$ cat src/rtl/multi_ped_pkg.sv
// Shared types and light encodings for the multi-channel pedestrian crossing controller.
package multi_ped_pkg;

    typedef enum logic [2:0] {
        ST_GREEN  = 3'd0,
        ST_YELLOW = 3'd1,
        ST_RED    = 3'd2,
        ST_WALK   = 3'd3,
        ST_CLEAR  = 3'd4
    } ped_state_t;

    localparam logic [1:0] LIGHT_GREEN  = 2'b00;
    localparam logic [1:0] LIGHT_YELLOW = 2'b01;
    localparam logic [1:0] LIGHT_RED    = 2'b10;

endpackage

$ cat src/rtl/ped_edge_latch.sv
// One pedestrian channel: rising-edge detector feeding a sticky request flag.
// A new edge in the same cycle as a grant keeps the flag set so the press is not lost.
module ped_edge_latch (
    input  logic clk_main,
    input  logic rst_main,
    input  logic button,
    input  logic clear,
    output logic pending
);

    logic button_prev_reg;
    logic pending_reg;
    logic pending_next;

    always_comb begin
        pending_next = (button & ~button_prev_reg) | (pending_reg & ~clear);
    end

    always_ff @(posedge clk_main) begin
        if (rst_main) begin
            button_prev_reg <= 1'b0;
            pending_reg     <= 1'b0;
        end else begin
            button_prev_reg <= button;
            pending_reg     <= pending_next;
        end
    end

    assign pending = pending_reg;

endmodule

$ cat src/rtl/multi_ped_controller.sv
// Traffic light sequencer with NUM_PED pedestrian channels served together in one WALK phase.
// Optional early green termination on a pending request is enabled by the PED_PREEMPT_EN macro.
module multi_ped_controller
    import multi_ped_pkg::*;
#(
    parameter int NUM_PED       = 4,
    parameter int GREEN_CYCLES  = 8,
    parameter int GREEN_MIN     = 3,
    parameter int YELLOW_CYCLES = 3,
    parameter int RED_CYCLES    = 4,
    parameter int WALK_CYCLES   = 6,
    parameter int CLEAR_CYCLES  = 2,
    parameter int CNT_W         = 8
) (
    input  logic               clk_main,
    input  logic               rst_main,
    input  logic [NUM_PED-1:0] button,
    output logic [1:0]         traffic_light,
    output logic [NUM_PED-1:0] walk,
    output logic [NUM_PED-1:0] pending,
    output logic               hold_red
);

`ifdef PED_PREEMPT_EN
    localparam bit PREEMPT_ENABLE = 1'b1;
`else
    localparam bit PREEMPT_ENABLE = 1'b0;
`endif

    localparam logic [CNT_W-1:0] GREEN_LOAD  = CNT_W'(GREEN_CYCLES - 1);
    localparam logic [CNT_W-1:0] YELLOW_LOAD = CNT_W'(YELLOW_CYCLES - 1);
    localparam logic [CNT_W-1:0] RED_LOAD    = CNT_W'(RED_CYCLES - 1);
    localparam logic [CNT_W-1:0] WALK_LOAD   = CNT_W'(WALK_CYCLES - 1);
    localparam logic [CNT_W-1:0] CLEAR_LOAD  = CNT_W'(CLEAR_CYCLES - 1);
    // Counter value at which GREEN_MIN green cycles (including the current one) have elapsed.
    localparam logic [CNT_W-1:0] PREEMPT_AT  = CNT_W'(GREEN_CYCLES - GREEN_MIN);

    ped_state_t         state_reg, state_next;
    logic [CNT_W-1:0]   cnt_reg, cnt_next;
    logic [NUM_PED-1:0] walk_reg, walk_next;
    logic [NUM_PED-1:0] grant;
    logic               any_pending;
    logic               preempt_hit;

    genvar gi;
    generate
        for (gi = 0; gi < NUM_PED; gi++) begin : g_chan
            ped_edge_latch u_latch (
                .clk_main (clk_main),
                .rst_main (rst_main),
                .button   (button[gi]),
                .clear    (grant[gi]),
                .pending  (pending[gi])
            );
        end
    endgenerate

    assign any_pending = |pending;
    assign preempt_hit = PREEMPT_ENABLE && any_pending && (cnt_reg <= PREEMPT_AT);

    always_comb begin
        state_next = state_reg;
        cnt_next   = cnt_reg - 1'b1;
        walk_next  = walk_reg;
        grant      = '0;
        case (state_reg)
            ST_GREEN: begin
                if (cnt_reg == '0 || preempt_hit) begin
                    state_next = ST_YELLOW;
                    cnt_next   = YELLOW_LOAD;
                end
            end
            ST_YELLOW: begin
                if (cnt_reg == '0) begin
                    state_next = ST_RED;
                    cnt_next   = RED_LOAD;
                end
            end
            ST_RED: begin
                // Snapshot every latched request at once; the latches clear what was granted.
                if (any_pending) begin
                    state_next = ST_WALK;
                    cnt_next   = WALK_LOAD;
                    walk_next  = pending;
                    grant      = pending;
                end else if (cnt_reg == '0) begin
                    state_next = ST_GREEN;
                    cnt_next   = GREEN_LOAD;
                end
            end
            ST_WALK: begin
                if (cnt_reg == '0) begin
                    state_next = ST_CLEAR;
                    cnt_next   = CLEAR_LOAD;
                    walk_next  = '0;
                end
            end
            ST_CLEAR: begin
                if (cnt_reg == '0) begin
                    state_next = ST_GREEN;
                    cnt_next   = GREEN_LOAD;
                end
            end
            default: begin
                state_next = ST_GREEN;
                cnt_next   = GREEN_LOAD;
                walk_next  = '0;
            end
        endcase
    end

    always_ff @(posedge clk_main) begin
        if (rst_main) begin
            state_reg <= ST_GREEN;
            cnt_reg   <= GREEN_LOAD;
            walk_reg  <= '0;
        end else begin
            state_reg <= state_next;
            cnt_reg   <= cnt_next;
            walk_reg  <= walk_next;
        end
    end

    always_comb begin
        traffic_light = LIGHT_RED;
        case (state_reg)
            ST_GREEN:  traffic_light = LIGHT_GREEN;
            ST_YELLOW: traffic_light = LIGHT_YELLOW;
            default:   traffic_light = LIGHT_RED;
        endcase
    end

    assign walk     = walk_reg;
    assign hold_red = (state_reg == ST_WALK) || (state_reg == ST_CLEAR);

endmodule

$ cat config.mk
export PLATFORM = ihp-sg13g2
export DESIGN_NAME = multi_ped_controller
export DESIGN_NICKNAME = d
export VERILOG_FILES = /design/src/rtl/multi_ped_pkg.sv /design/src/rtl/ped_edge_latch.sv /design/src/rtl/multi_ped_controller.sv
export SDC_FILE = /design/constraint.sdc
export NUM_CORES = 1
export LEC_CHECK = 0
export ABC_AREA = 1
export BUFFER_PORTS_ARGS = -buffer_cell sg13g2_buf_2
export CORE_AREA = 22 22 85 88
export DETAILED_ROUTE_END_ITERATION = 7
export DIE_AREA = 0 0 107 110
export GPL_TIMING_DRIVEN = 0
export PLACE_DENSITY = 0.76
export SLEW_MARGIN = 15
export SYNTH_ARGS = -nofsm -noshare
export SYNTH_HDL_FRONTEND = slang
export SYNTH_SLANG_ARGS = --single-unit
$ cat constraint.sdc
create_clock -name clk_main -period 1.3 [get_ports clk_main]
set_input_delay 0.13 -clock clk_main [delete_from_list [all_inputs] [get_ports clk_main]]
set_output_delay 0.13 -clock clk_main [all_outputs]
set_load 0.02 [all_outputs]
# Word level (Yosys, flattened, before mapping)
# Index checks and enable logic that the tools add are counted.
[word_totals]
memories = 0
regBits = 23
inputBits = 6
mem_bits_rw = 0
word_cells = 66
latchBits = 0
rom_bits = 0
[op_classes]
reduce_logical = 7
multipliers = 0
eq_ne = 8
n_lt_le_gt_ge = 0
addsub = 1
n_shift = 0
div = 0
muxes = 18
bitwise = 21
[op_table]
columns = ["cell", "count"]
rows = [
  ["$mux 8", 5],
  ["$pmux 8 s5", 1],
  ["$mux 4", 4],
  ["$mux 3", 5],
  ["$pmux 3 s5", 1],
  ["$pmux 4 s3", 1],
  ["$not 1->1", 9],
  ["$and 1x1->1", 8],
  ["$logic_not 8->1", 1],
  ["$ne 2x2->1 const B", 4],
  ["$sub 8x1->8 const B", 1],
  ["$eq 3x2->1 const B", 2],
  ["$reduce_and 3->1", 2],
  ["$or 1x1->1", 4],
  ["$pmux 2 s2", 1],
  ["$reduce_or 4->1", 1],
  ["$eq 3x1->1 const B", 1],
  ["$eq 3x3->1 const B", 1],
  ["$logic_not 3->1", 1],
  ["$reduce_or 3->1", 1],
  ["$logic_or 1x1->1", 1],
]

# Depth between registers and ports, before layout
# Gate-level depths: netlist of run 1.
[logic_depth]
ltp_word = 6
mapped_depth = 10

# Modules after synthesis
# A second synthesis of run 1 with hierarchy kept.
[unflattened]
hier_cells = 160
area_unflattened_um2 = 2213.6
[by_module_without_submodules]
columns = ["mod", "instances", "cells_per_inst", "area_per_inst_um2"]
rows = [
  ["multi_ped_controller", 1, 120, 1567.6],
  ["ped_edge_latch", 4, 10, 161.5],
]

# Least setup slack after synthesis of run 1
# Ideal clock, no wire load.
[synth_timing]
path_kind = "register -> register"
from = "register cnt_reg[1]"
to = "register cnt_reg[1]"
stages_incl_launch_ff = 10
period_less_slack_ns = 1.047
slack_ns = 0.253
t_arrival_ns = 0.923
required_ns = 1.176
path_buffers = 1
cell_sequence = "dfrbpq_1 -> nor2_2 -> nand3_1 -> nor3_2 -> nand3_1 -> buf_4 -> nand2_2 -> nand2_2 -> o21ai_1 -> nand2_1"
[synth_between]
elab_chain_cells = 4
word_cells_on_any_way = 8
cone_classes = "add/sub: 1; mux: 6; reduce/logical: 1"
[synth_rtl]
columns = ["element", "line_no", "source"]
rows = [
  ["from (decl)", "multi_ped_controller.sv:39", "logic [CNT_W-1:0] cnt_reg, cnt_next;"],
  ["from (signal assigned)", "multi_ped_controller.sv:119", "cnt_reg <= cnt_next;"],
  ["$sub 8x1->8 / $logic_not 8->1 (equally long branches)", "-", ""],
  ["$mux 8", "multi_ped_controller.sv:86, multi_ped_controller.sv:99", ""],
  ["$mux 8", "multi_ped_controller.sv:81", "if (any_pending) begin"],
  ["$pmux 8 s5 (*)", "multi_ped_controller.sv:66", "case (state_reg)"],
]
# Every way passes the cells marked *; elsewhere a longest branch is shown, timed or not.
# A chain may end at the register's enable or synchronous reset.

# Worst setup path after layout of run 1
[layout_timing]
from = "register cnt_reg[0]"
to = "register cnt_reg[1]"
# The elaborated chain is that of the path after synthesis.

==> summary.md, run 1 <==
| Metric | Value |
|---|---|
| Outcome | `complete, no violations` |
| Count of state elements after synthesis | `23` |
| Startpoint types | `flip-flop` |
| Slew margin rel. | `91.1%` |
| Design area | `0.00242 mm2` |
| RSZ-0062 raised after global routing | `no` |
| PwrDens | `523 mW/mm2` |
| Seq/Total Area, Yosys | `56.3%` |
| HP Class | `in -> reg` |
| Area of the core | `0.00404 mm2` |
| Initial antenna violation count | `0` |
| Critical-path cell list | `nor2_2, nand3_1, nor3_2, nand3_1, buf_4, nand2_2, nand2_2, o21ai_1, nand2_1` |
| Mapped Avg Cell Area | `15.2 um2` |
| Total CTS buffers | `5` |
| # setup viols final | `0` |
| Die Y | `110 um` |
| Synth Cell Area | `0.00200 mm2` |
| Vias per cell | `4.93` |
| Synth-to-Final Area Change | `20.9%` |
| # placed instances | `171` |
| Peak VDD IR | `0.00291 V` |
| Fin. Hold Viols | `0` |
| Tightest hold margin | `0.0920 ns` |
| Pre-CTS WS | `0.0431 ns` |
| Overall Global Routing Usage | `4.19%` |
| Largest net degree at the start of global routing | `9` |
| CTS root buffer | `buf_2` |
| Num ports | `17` |
| Tapcells | `0` |
| Fin cells | `183` |
| Maxcap violations | `0` |
| Clk pin slew, worst setup/hold paths | `0.07 ns` |
| Die X | `107 um` |
| Residual DRC | `0` |
| Synthesis Warnings | `1` |
| Worst-Skew Late Latency | `0.19 ns` |
| CTS H-tree depth | `2` |
| CTS Hold Buffers Added | `0` |
| Maximum root-to-sink buffer count | `2` |
| DR WL/cell | `17.9 um` |
| Final worst-path cycle share | `90.7%` |
| Tmin final | `1.18 ns` |
| CTS tree | `built` |
| 1st-pass router iterations | `4` |
| CP max stage cell | `dfrbpq_1` |
| CP peak stage delay | `0.22 ns` |
| Die ar. | `0.0118 mm2` |
| Vias in the first global route | `888` |
| Share of cells above drive strength 1 | `15.3%` |
| Diodes inserted | `0` |
| Fillers | `229` |
| Fmax | `0.848 GHz` |
| Biggest fanout along the worst timing path | `8` |
| CP endpoint kind | `flip-flop` |
| Fin. max-slew vios | `0` |
| Vias | `903` |
| Routability cong. | `0.490` |
| PortBufs | `16` |
| Layout net count | `190` |
| Mapped Cells | `132` |
| Clk sinks | `23` |
| Post-DP HPWL | `2580 um` |
| Grt ovf | `0` |
| Max reg flops | `8` |
| Worst-margin pin slew | `0.223 ns` |
| First-pass GRT wire length | `5230 um` |
| Setup ws final | `0.121 ns` |
| Max-fanout violation count | `0` |
| Distinct cells, synth | `19` |
| Critical path type | `reg -> reg` |
| ANT nets after route | `0` |
| Critical Path RT | `1.38 ns` |
| Placed cell area | `0.00231 mm2` |
| Setup_tns | `0 ns` |
| Worst Path Arrival | `1.26 ns` |
| Leak pwr | `109 nW` |
| Starting DRT DRC Count | `50` |
| FP Rows | `17` |
| Initial Util | `49.5%` |
| Worst Skew | `0.00450 ns` |
| Drt total wl | `3270 um` |
## worst max-delay path, delay by kind of cell (launching register included)
| family | cells | cell delay (ns) |
|---|---|---|
| AOI/OAI and AO/OA | 1 | 0.06 |
| and+or+nand+nor | 7 | 0.67 |
| DFF | 1 | 0.22 |
| buffers and inverters | 1 | 0.11 |
## area by class of cell
class,count,area (um2),share of cell area (%)
clock inverter,1,5.44,0.225
tie,23,167,6.90
inverter,19,103,4.28
sequential,23,1130,46.6
clock buffer,5,45.4,1.88
buffer,6,50.8,2.10
timing repair buffer,23,203,8.40
multi-input combinational,83,717,29.6
## cells in the mapped netlist, drive strengths merged
| cell type | instances | share of area, % |
|---|---|---|
| nor2b | 7 | 3.2 |
| dfrbpq | 23 | 56 |
| buf | 6 | 2.5 |
| nand3b | 2 | 1.3 |
| inv | 19 | 5.2 |
| a21oi | 12 | 5.4 |
| nor3 | 2 | 1.3 |
| tiehi | 1 | 0.36 |
| and3 | 1 | 0.63 |
| xnor2 | 1 | 0.73 |
| nand3 | 2 | 0.91 |
| nand2 | 26 | 9.8 |
| nor2 | 19 | 7.1 |
| a22oi | 4 | 2.2 |
| o21ai | 7 | 3.2 |
## metrics by stage
step / util [%] / power (W)
CTS: 58.5 / 0.00127
finish: 59.9 / 0.00126
detailed placement: 57.3 / 0.00106
floorplan: - / 0.00104
global placement: 57.1 / 0.00106
global route: 59.9 / 0.00131
## where the power goes
group          internal, W   total, W  switching [W]
Combinational    0.0000298  0.0000705      0.0000407
Clock            0.0000792   0.000215       0.000136
Sequential        0.000967   0.000978      0.0000109
## final timing paths
path	depth (start not counted)	slack, ns	end	startpoint
setup / recovery	9	0.12	cnt_reg[1]$_SDFF_PP1_	cnt_reg[0]$_SDFF_PP1_
hold / removal	2	0.09	g_chan[3].u_latch.button_prev_reg$_SDFF_PP0_	button[3]
setup reg to reg	9	0.12	cnt_reg[1]$_SDFF_PP1_	cnt_reg[0]$_SDFF_PP1_
hold reg to reg	2	0.29	cnt_reg[7]$_SDFF_PP0_	cnt_reg[7]$_SDFF_PP0_
## repair_timing
action	4_1_cts	5_1_grt
gates resized for setup	0	1
endpoints found under the setup margin	0	12
setup buffers	0	6
## placed cells by master (no fill, tap or decap)
master	synthesis	layout
nand3b_1	2	2
buf_4	1	2
a22oi_1	4	4
nor2b_1	7	7
nand3_1	2	2
nor3_1	1	1
o21ai_1	7	7
inv_1	19	20
nor2_1	18	18
and3_1	1	1
a21oi_1	12	12
xnor2_1	1	1
dfrbpq_1	23	23
nor3_2	1	1
nor2_2	1	1
nand2_1	24	23
tiehi	1	23
buf_1	5	11
nand2_2	2	3
buf_2	0	21
## metal layers
layer	share of wire (%)	track usage (%)	wire length (um)	up-vias
Metal3	36	6.11	1180	19
Metal4	2.3	0	74	0
Metal1	-	-	-	506
Metal2	62	11.2	2010	378
Metal5	0	0	0	-
## logic make-up (layout without fill, tap and decap cells)
family | after synthesis | count (layout) | share of synthesized area (%)
flops | 23 | 23 | 56.3
buf+inv | 25 | 54 | 7.71
xor+xnor | 1 | 1 | 0.725
simple gates | 59 | 59 | 24.1
compound gates | 23 | 23 | 10.8
other cells | 1 | 23 | 0.363
(Power assumes the default switching activity.)
==> run 2, diff against run 1 <==
--- a/config.mk
+++ b/config.mk
@@ -11,7 +11,9 @@
 export DETAILED_ROUTE_END_ITERATION = 7
 export DIE_AREA = 0 0 107 110
 export GPL_TIMING_DRIVEN = 0
+export HOLD_SLACK_MARGIN = 0.1
 export PLACE_DENSITY = 0.76
+export SETUP_SLACK_MARGIN = 0.02
 export SLEW_MARGIN = 15
 export SYNTH_ARGS = -nofsm -noshare
 export SYNTH_HDL_FRONTEND = slang
==> run 2 against run 1 <==
  * First-iteration DRC count shrank 26%
  * Worst setup slack got worse by 0.0041 ns
  * Wire length grew 4.8%
  * Worst hold slack gained 0.20 ns
  * Total power grew 0.92%
  * Clock skew hardly changed
  * Global-route usage is 0.15 points higher
  * Final area rose by 3.4%
  * Via count rose by 2.2%
  * Critical path depth is the same
  * Cell count up 2.7%
  * Critical endpoint unchanged
  * Largest power group unchanged
==> summary.md, run 2 (synthesis results as in run 1) <==
| Metric | Value |
|---|---|
| Outcome | `complete, no violations` |
| # placed instances | `171 (unchanged)` |
| CP endpoint kind | `flip-flop` |
| Die ar. | `0.0118 mm2 (unchanged)` |
| Leak pwr | `107 nW (-2.5%)` |
| Grt ovf | `0 (unchanged)` |
| Total CTS buffers | `5 (unchanged)` |
| Vias | `923 (+2.2%)` |
| Area of the multi-input gates | `717 um2 (unchanged)` |
| Starting DRT DRC Count | `37 (-26%)` |
| Fin. Hold Viols | `0 (unchanged)` |
| Clk pin slew, worst setup/hold paths | `0.07 ns (about the same)` |
| Worst-Skew Late Latency | `0.20 ns (about the same)` |
| Post-DP HPWL | `2580 um (unchanged)` |
| Initial antenna violation count | `0 (unchanged)` |
| Tightest hold margin | `0.294 ns (+0.202 ns)` |
| Die X | `107 um (unchanged)` |
| Largest net degree at the start of global routing | `9 (unchanged)` |
| Design area | `0.00250 mm2 (+3.4%)` |
| Tapcells | `0 (unchanged)` |
| Die Y | `110 um (unchanged)` |
| CP peak stage delay | `0.22 ns (about the same)` |
| Startpoint types | `flip-flop` |
| CTS H-tree depth | `2 (unchanged)` |
| Critical-path cell list | `nor2_2, nand3_1, nor3_2, nand3_1, buf_4, nand2_2, nand2_2, o21ai_1, nand2_1` |
| Maximum root-to-sink buffer count | `2 (unchanged)` |
| DR WL/cell | `18.2 um (+2.0%)` |
| Metal3 wire length | `1190 um (+0.76%)` |
| ANT nets after route | `0 (unchanged)` |
| Most frequent cells in the layout | `23 x nand2_1, 23 x dfrbpq_1, 23 x tiehi, 21 x buf_2, 20 x inv_1` |
| WL Metal2 | `2180 um (+8.2%)` |
| Vias per cell | `4.91 (-0.50%)` |
| Final worst-path cycle share | `91.0% (+0.32 points)` |
| Fmax | `0.845 GHz (-0.35%)` |
| PwrDens | `510 mW/mm2 (-2.4%)` |
| Metal4 routed WL | `59 um (-20%)` |
| Placed cell area | `0.00231 mm2 (unchanged)` |
| Critical Path RT | `1.38 ns (about the same)` |
| Fin. max-slew vios | `0 (unchanged)` |
| Layout net count | `195 (+2.6%)` |
| Initial Util | `49.5% (unchanged)` |
| Setup_tns | `0 ns (unchanged)` |
| Drt total wl | `3430 um (+4.8%)` |
| HP Start | `cnt_reg[7]$_SDFF_PP0_` |
| Synth-to-Final Area Change | `24.9%` |
| Vias in the first global route | `890 (+0.23%)` |
| Diodes inserted | `0 (unchanged)` |
| Worst Skew | `0.00496 ns (+0.000456 ns)` |
| PortBufs | `16 (unchanged)` |
| R2r startpoint | `cnt_reg[0]$_SDFF_PP1_` |
| Tmin final | `1.18 ns (+0.00410 ns)` |
| Design Power | `0.00128 W (+0.92%)` |
| Maxcap violations | `0 (unchanged)` |
| Num ports | `17 (unchanged)` |
| # setup viols final | `0 (unchanged)` |
| Share of cells above drive strength 1 | `14.9% (-0.41 points)` |
| Overall Global Routing Usage | `4.34% (+0.15 points)` |
| First-pass GRT wire length | `5390 um (+3.0%)` |
| RSZ-0062 raised after global routing | `no` |
| Biggest fanout along the worst timing path | `8 (unchanged)` |
| 1st-pass router iterations | `4 (unchanged)` |
| Area of the core | `0.00404 mm2 (unchanged)` |
| Clk sinks | `23 (unchanged)` |
| Fillers | `220 (-3.9%)` |
| FP Rows | `17 (unchanged)` |
| Worst Path Arrival | `1.26 ns (about the same)` |
| Critical path type | `reg -> reg` |
| Max-fanout violation count | `0 (unchanged)` |
| Routability cong. | `0.490 (unchanged)` |
| Worst setup startpoint | `cnt_reg[0]$_SDFF_PP1_` |
| HP Class | `reg -> reg` |
| CTS root buffer | `buf_2` |
| CP max stage cell | `dfrbpq_1` |
| CTS tree | `built` |
| Residual DRC | `0 (unchanged)` |
| Max reg flops | `8 (unchanged)` |
| Peak VDD IR | `0.00291 V (about the same)` |
| Storage cell area | `0.00113 mm2 (unchanged)` |
| Worst-margin pin slew | `0.223 ns (+0.0000122 ns)` |
| Fin cells | `188 (+2.7%)` |
| Slew margin rel. | `91.1% (about the same)` |
run 2: layer usage:
| metal | GRT usage (%) | vias up | part of all wire, % |
|---|---|---|---|
| Metal5 | 0 | - | 0 |
| Metal4 | 0 | 0 | 1.7 |
| Metal3 | 6.08 | 16 | 35 |
| Metal2 | 11.9 | 392 | 64 |
| Metal1 | - | 515 | - |
run 2: where the power goes:
part           switching, W  internal [W]
Combinational     0.0000425     0.0000378
Sequential        0.0000110      0.000967
Clock              0.000138     0.0000792
Total              0.000191       0.00108
run 2: layout make-up:
class / instances / area share, %
Sequential cell: 23 / 45.1
Multi-Input combinational cell: 83 / 28.7
Timing Repair Buffer: 28 / 11.4
Tie cell: 23 / 6.68
Inverter: 19 / 4.14
Buffer: 6 / 2.03
Clock buffer: 5 / 1.81
Clock inverter: 1 / 0.218
run 2: metrics by stage:
stage	setup WS (ns)	utilization, %
after floorplan	0.253	-
final	0.117	61.9
after global placement	0.105	57.1
after CTS	0.0244	60.5
after global routing	0.0125	61.9
after detailed placement	0.0431	57.3
run 2: worst max-delay path, delay by kind of cell (launching register included):
kind	cells	cell delay, ns
DFF	1	0.22
and+or+nand+nor	7	0.68
buffers and inverters	1	0.11
AOI/OAI and AO/OA	1	0.06
run 2: timing repair:
item                                   4_1_cts  5_1_grt
setup endpoints to repair                    0       12
endpoints found under the hold margin        8        0
gates resized for setup                      0        1
hold buffers                                 5        0
setup buffers                                0        6
run 2: path summary, 6_finish.rpt:
check / endpoint / slack (ns) / depth (start not counted)
max: cnt_reg[1]$_SDFF_PP1_ / 0.12 / 9
min reg2reg: cnt_reg[7]$_SDFF_PP0_ / 0.29 / 2
max reg2reg: cnt_reg[1]$_SDFF_PP1_ / 0.12 / 9
min: cnt_reg[7]$_SDFF_PP0_ / 0.29 / 2
==> run 3, diff against run 2 <==
--- a/config.mk
+++ b/config.mk
@@ -12,6 +12,7 @@
 export DIE_AREA = 0 0 107 110
 export GPL_TIMING_DRIVEN = 0
 export HOLD_SLACK_MARGIN = 0.1
+export MAX_ROUTING_LAYER = Metal4
 export PLACE_DENSITY = 0.76
 export SETUP_SLACK_MARGIN = 0.02
 export SLEW_MARGIN = 15
==> run 3 against run 2 <==
  * Wire length is 0.67% lower
  * Sequential share of layout area stayed put
  * Worst setup slack better by 0.0058 ns
  * Utilization stayed put
  * Die area stayed put
  * Critical path depth stayed put
  * Critical endpoint unchanged
  * Highest routed layer unchanged
  * Non-clock buffer count stayed put
  * Total power hardly changed
==> summary.md, run 3 (synthesis results as in run 1) <==
| Metric | Value |
|---|---|
| Max-fanout violation count | `0 (unchanged)` |
| Residual DRC | `0 (unchanged)` |
| CTS root buffer | `buf_2` |
| Worst Path Arrival | `1.26 ns (about the same)` |
| Overall Global Routing Usage | `6.02% (+1.7 points)` |
| Post-DP HPWL | `2580 um (unchanged)` |
| Largest net degree at the start of global routing | `9 (unchanged)` |
| Vias in the first global route | `905 (+1.7%)` |
| Critical path type | `reg -> reg` |
| 1st-pass router iterations | `4 (unchanged)` |
| RSZ-0062 raised after global routing | `no` |
| PortBufs | `16 (unchanged)` |
| Global route hottest layer | `Metal2` |
| Grt Metal3 use | `6.08% (unchanged)` |
| Startpoint types | `flip-flop` |
| Routability cong. | `0.604 (+23%)` |
| Grt ovf | `0 (unchanged)` |
| Grt Metal4 use | `0% (unchanged)` |
| Die ar. | `0.0118 mm2 (unchanged)` |
| Most frequent cells in the layout | `23 x nand2_1, 23 x dfrbpq_1, 23 x tiehi, 21 x buf_2, 20 x inv_1` |
| ANT nets after route | `0 (unchanged)` |
| Fin cells | `188 (unchanged)` |
| Die X | `107 um (unchanged)` |
| Leak pwr | `107 nW (unchanged)` |
| Worst Skew | `0.00526 ns (+0.000303 ns)` |
| Final worst-path cycle share | `90.6% (-0.44 points)` |
| Share of cells above drive strength 1 | `14.9% (unchanged)` |
| # setup viols final | `0 (unchanged)` |
| Tmin final | `1.18 ns (-0.00578 ns)` |
| Vias per cell | `4.91 (unchanged)` |
| Starting DRT DRC Count | `47 (+27%)` |
| Worst-Skew Late Latency | `0.20 ns (about the same)` |
| Clk sinks | `23 (unchanged)` |
| Initial antenna violation count | `0 (unchanged)` |
| Fmax | `0.849 GHz (+0.49%)` |
| NetSw | `0.000190 W (-0.65%)` |
| Max reg flops | `8 (unchanged)` |
| Synth-to-Final Area Change | `24.9% (unchanged)` |
| Tapcells | `0 (unchanged)` |
| Net Sw Frac | `14.9% (-0.084 points)` |
| Total CTS buffers | `5 (unchanged)` |
| Clock Power Share | `16.9% (about the same)` |
| Int Power | `0.00108 W (about the same)` |
| Setup_tns | `0 ns (unchanged)` |
| PwrDens | `510 mW/mm2 (about the same)` |
| Fin. max-slew vios | `0 (unchanged)` |
| Maxcap violations | `0 (unchanged)` |
| Critical Path RT | `1.38 ns (about the same)` |
| First-pass GRT wire length | `5390 um (unchanged)` |
| Diodes inserted | `0 (unchanged)` |
| Area of the core | `0.00404 mm2 (unchanged)` |
| Tightest hold margin | `0.295 ns (+0.000982 ns)` |
| Sequential power share | `76.8% (about the same)` |
| CTS tree | `built` |
| FP Rows | `17 (unchanged)` |
| Vias | `923 (unchanged)` |
| Initial Util | `49.5% (unchanged)` |
| Drt total wl | `3400 um (-0.67%)` |
| # placed instances | `171 (unchanged)` |
| CP endpoint kind | `flip-flop` |
| Layout net count | `195 (unchanged)` |
| Peak VDD IR | `0.00291 V (about the same)` |
| CTS H-tree depth | `2 (unchanged)` |
| Grt Metal2 use | `12.0% (+0.041 points)` |
| Num ports | `17 (unchanged)` |
| Gate power share | `6.3% (about the same)` |
| Worst-margin pin slew | `0.226 ns (+0.00231 ns)` |
| Outcome | `complete, no violations` |
| Die Y | `110 um (unchanged)` |
| DR WL/cell | `18.1 um (-0.67%)` |
| HP Class | `reg -> reg` |
| Clk pin slew, worst setup/hold paths | `0.07 ns (about the same)` |
| Slew margin rel. | `91.0% (-0.092 points)` |
| Biggest fanout along the worst timing path | `8 (unchanged)` |
| Fin. Hold Viols | `0 (unchanged)` |
| Maximum root-to-sink buffer count | `2 (unchanged)` |
## run 3: cell counts in the layout (fill, tap and decap cells not counted)
Identical to the previous run, type by type.
## run 3: worst paths after layout
path                          from                     to  slack (ns)  cells after the start
max          cnt_reg[0]$_SDFF_PP1_  cnt_reg[1]$_SDFF_PP1_        0.12                      9
min          cnt_reg[7]$_SDFF_PP0_  cnt_reg[7]$_SDFF_PP0_        0.29                      2
max reg2reg  cnt_reg[0]$_SDFF_PP1_  cnt_reg[1]$_SDFF_PP1_        0.12                      9
min reg2reg  cnt_reg[7]$_SDFF_PP0_  cnt_reg[7]$_SDFF_PP0_        0.29                      2
## run 3: metal layers
metal | up-vias | wire (um)
Metal4 | 0 | 60
Metal2 | 394 | 2140
Metal1 | 517 | -
Metal3 | 12 | 1200
Metal5 | - | 0
## run 3: area by class of cell
type,instances,area (um2)
fill,220,1540
inverter,19,103
clock inverter,1,5.44
timing repair buffer,28,285
sequential,23,1130
multi-input combinational,83,717
tie,23,167
buffer,6,50.8
clock buffer,5,45.4
## run 3: power by group through the flow
stage	clock, W	sequential [W]	combinational (W)
6_report	0.000216	0.000978	0.0000801
2_1_floorplan	0	0.000992	0.0000453
5_1_grt	0.000248	0.000978	0.0000894
3_5_place_dp	0	0.000995	0.0000667
4_1_cts	0.000227	0.000978	0.0000763
3_3_place_gp	0	0.000994	0.0000643
## run 3: through the flow
stage	instance area, um2	total power, W	utilization, %	setup WS [ns]
detailed placement	2310	0.00106	57.3	0.0431
finish	2500	0.00127	61.9	0.123
CTS	2450	0.00128	60.5	0.0244
floorplan	2160	0.00104	-	0.253
global route	2500	0.00131	61.9	0.0160
global placement	2310	0.00106	57.1	0.105
## run 3: worst max-delay path, cell delays in order (launching register included)
cell and delay, ns:
dfrbpq_1 0.22, nor2_2 0.08, nand3_1 0.15, nor3_2 0.16, nand3_1 0.10, buf_4 0.11
nand2_2 0.04, nand2_2 0.09, o21ai_1 0.06, nand2_1 0.06
## run 3: timing repair
| action | 4_1_cts | 5_1_grt |
|---|---|---|
| hold buffers | 5 | 0 |
| resized for setup | 0 | 1 |
| setup buffers | 0 | 6 |
| endpoints found under the setup margin | 0 | 12 |
| endpoints found under the hold margin | 8 | 0 |
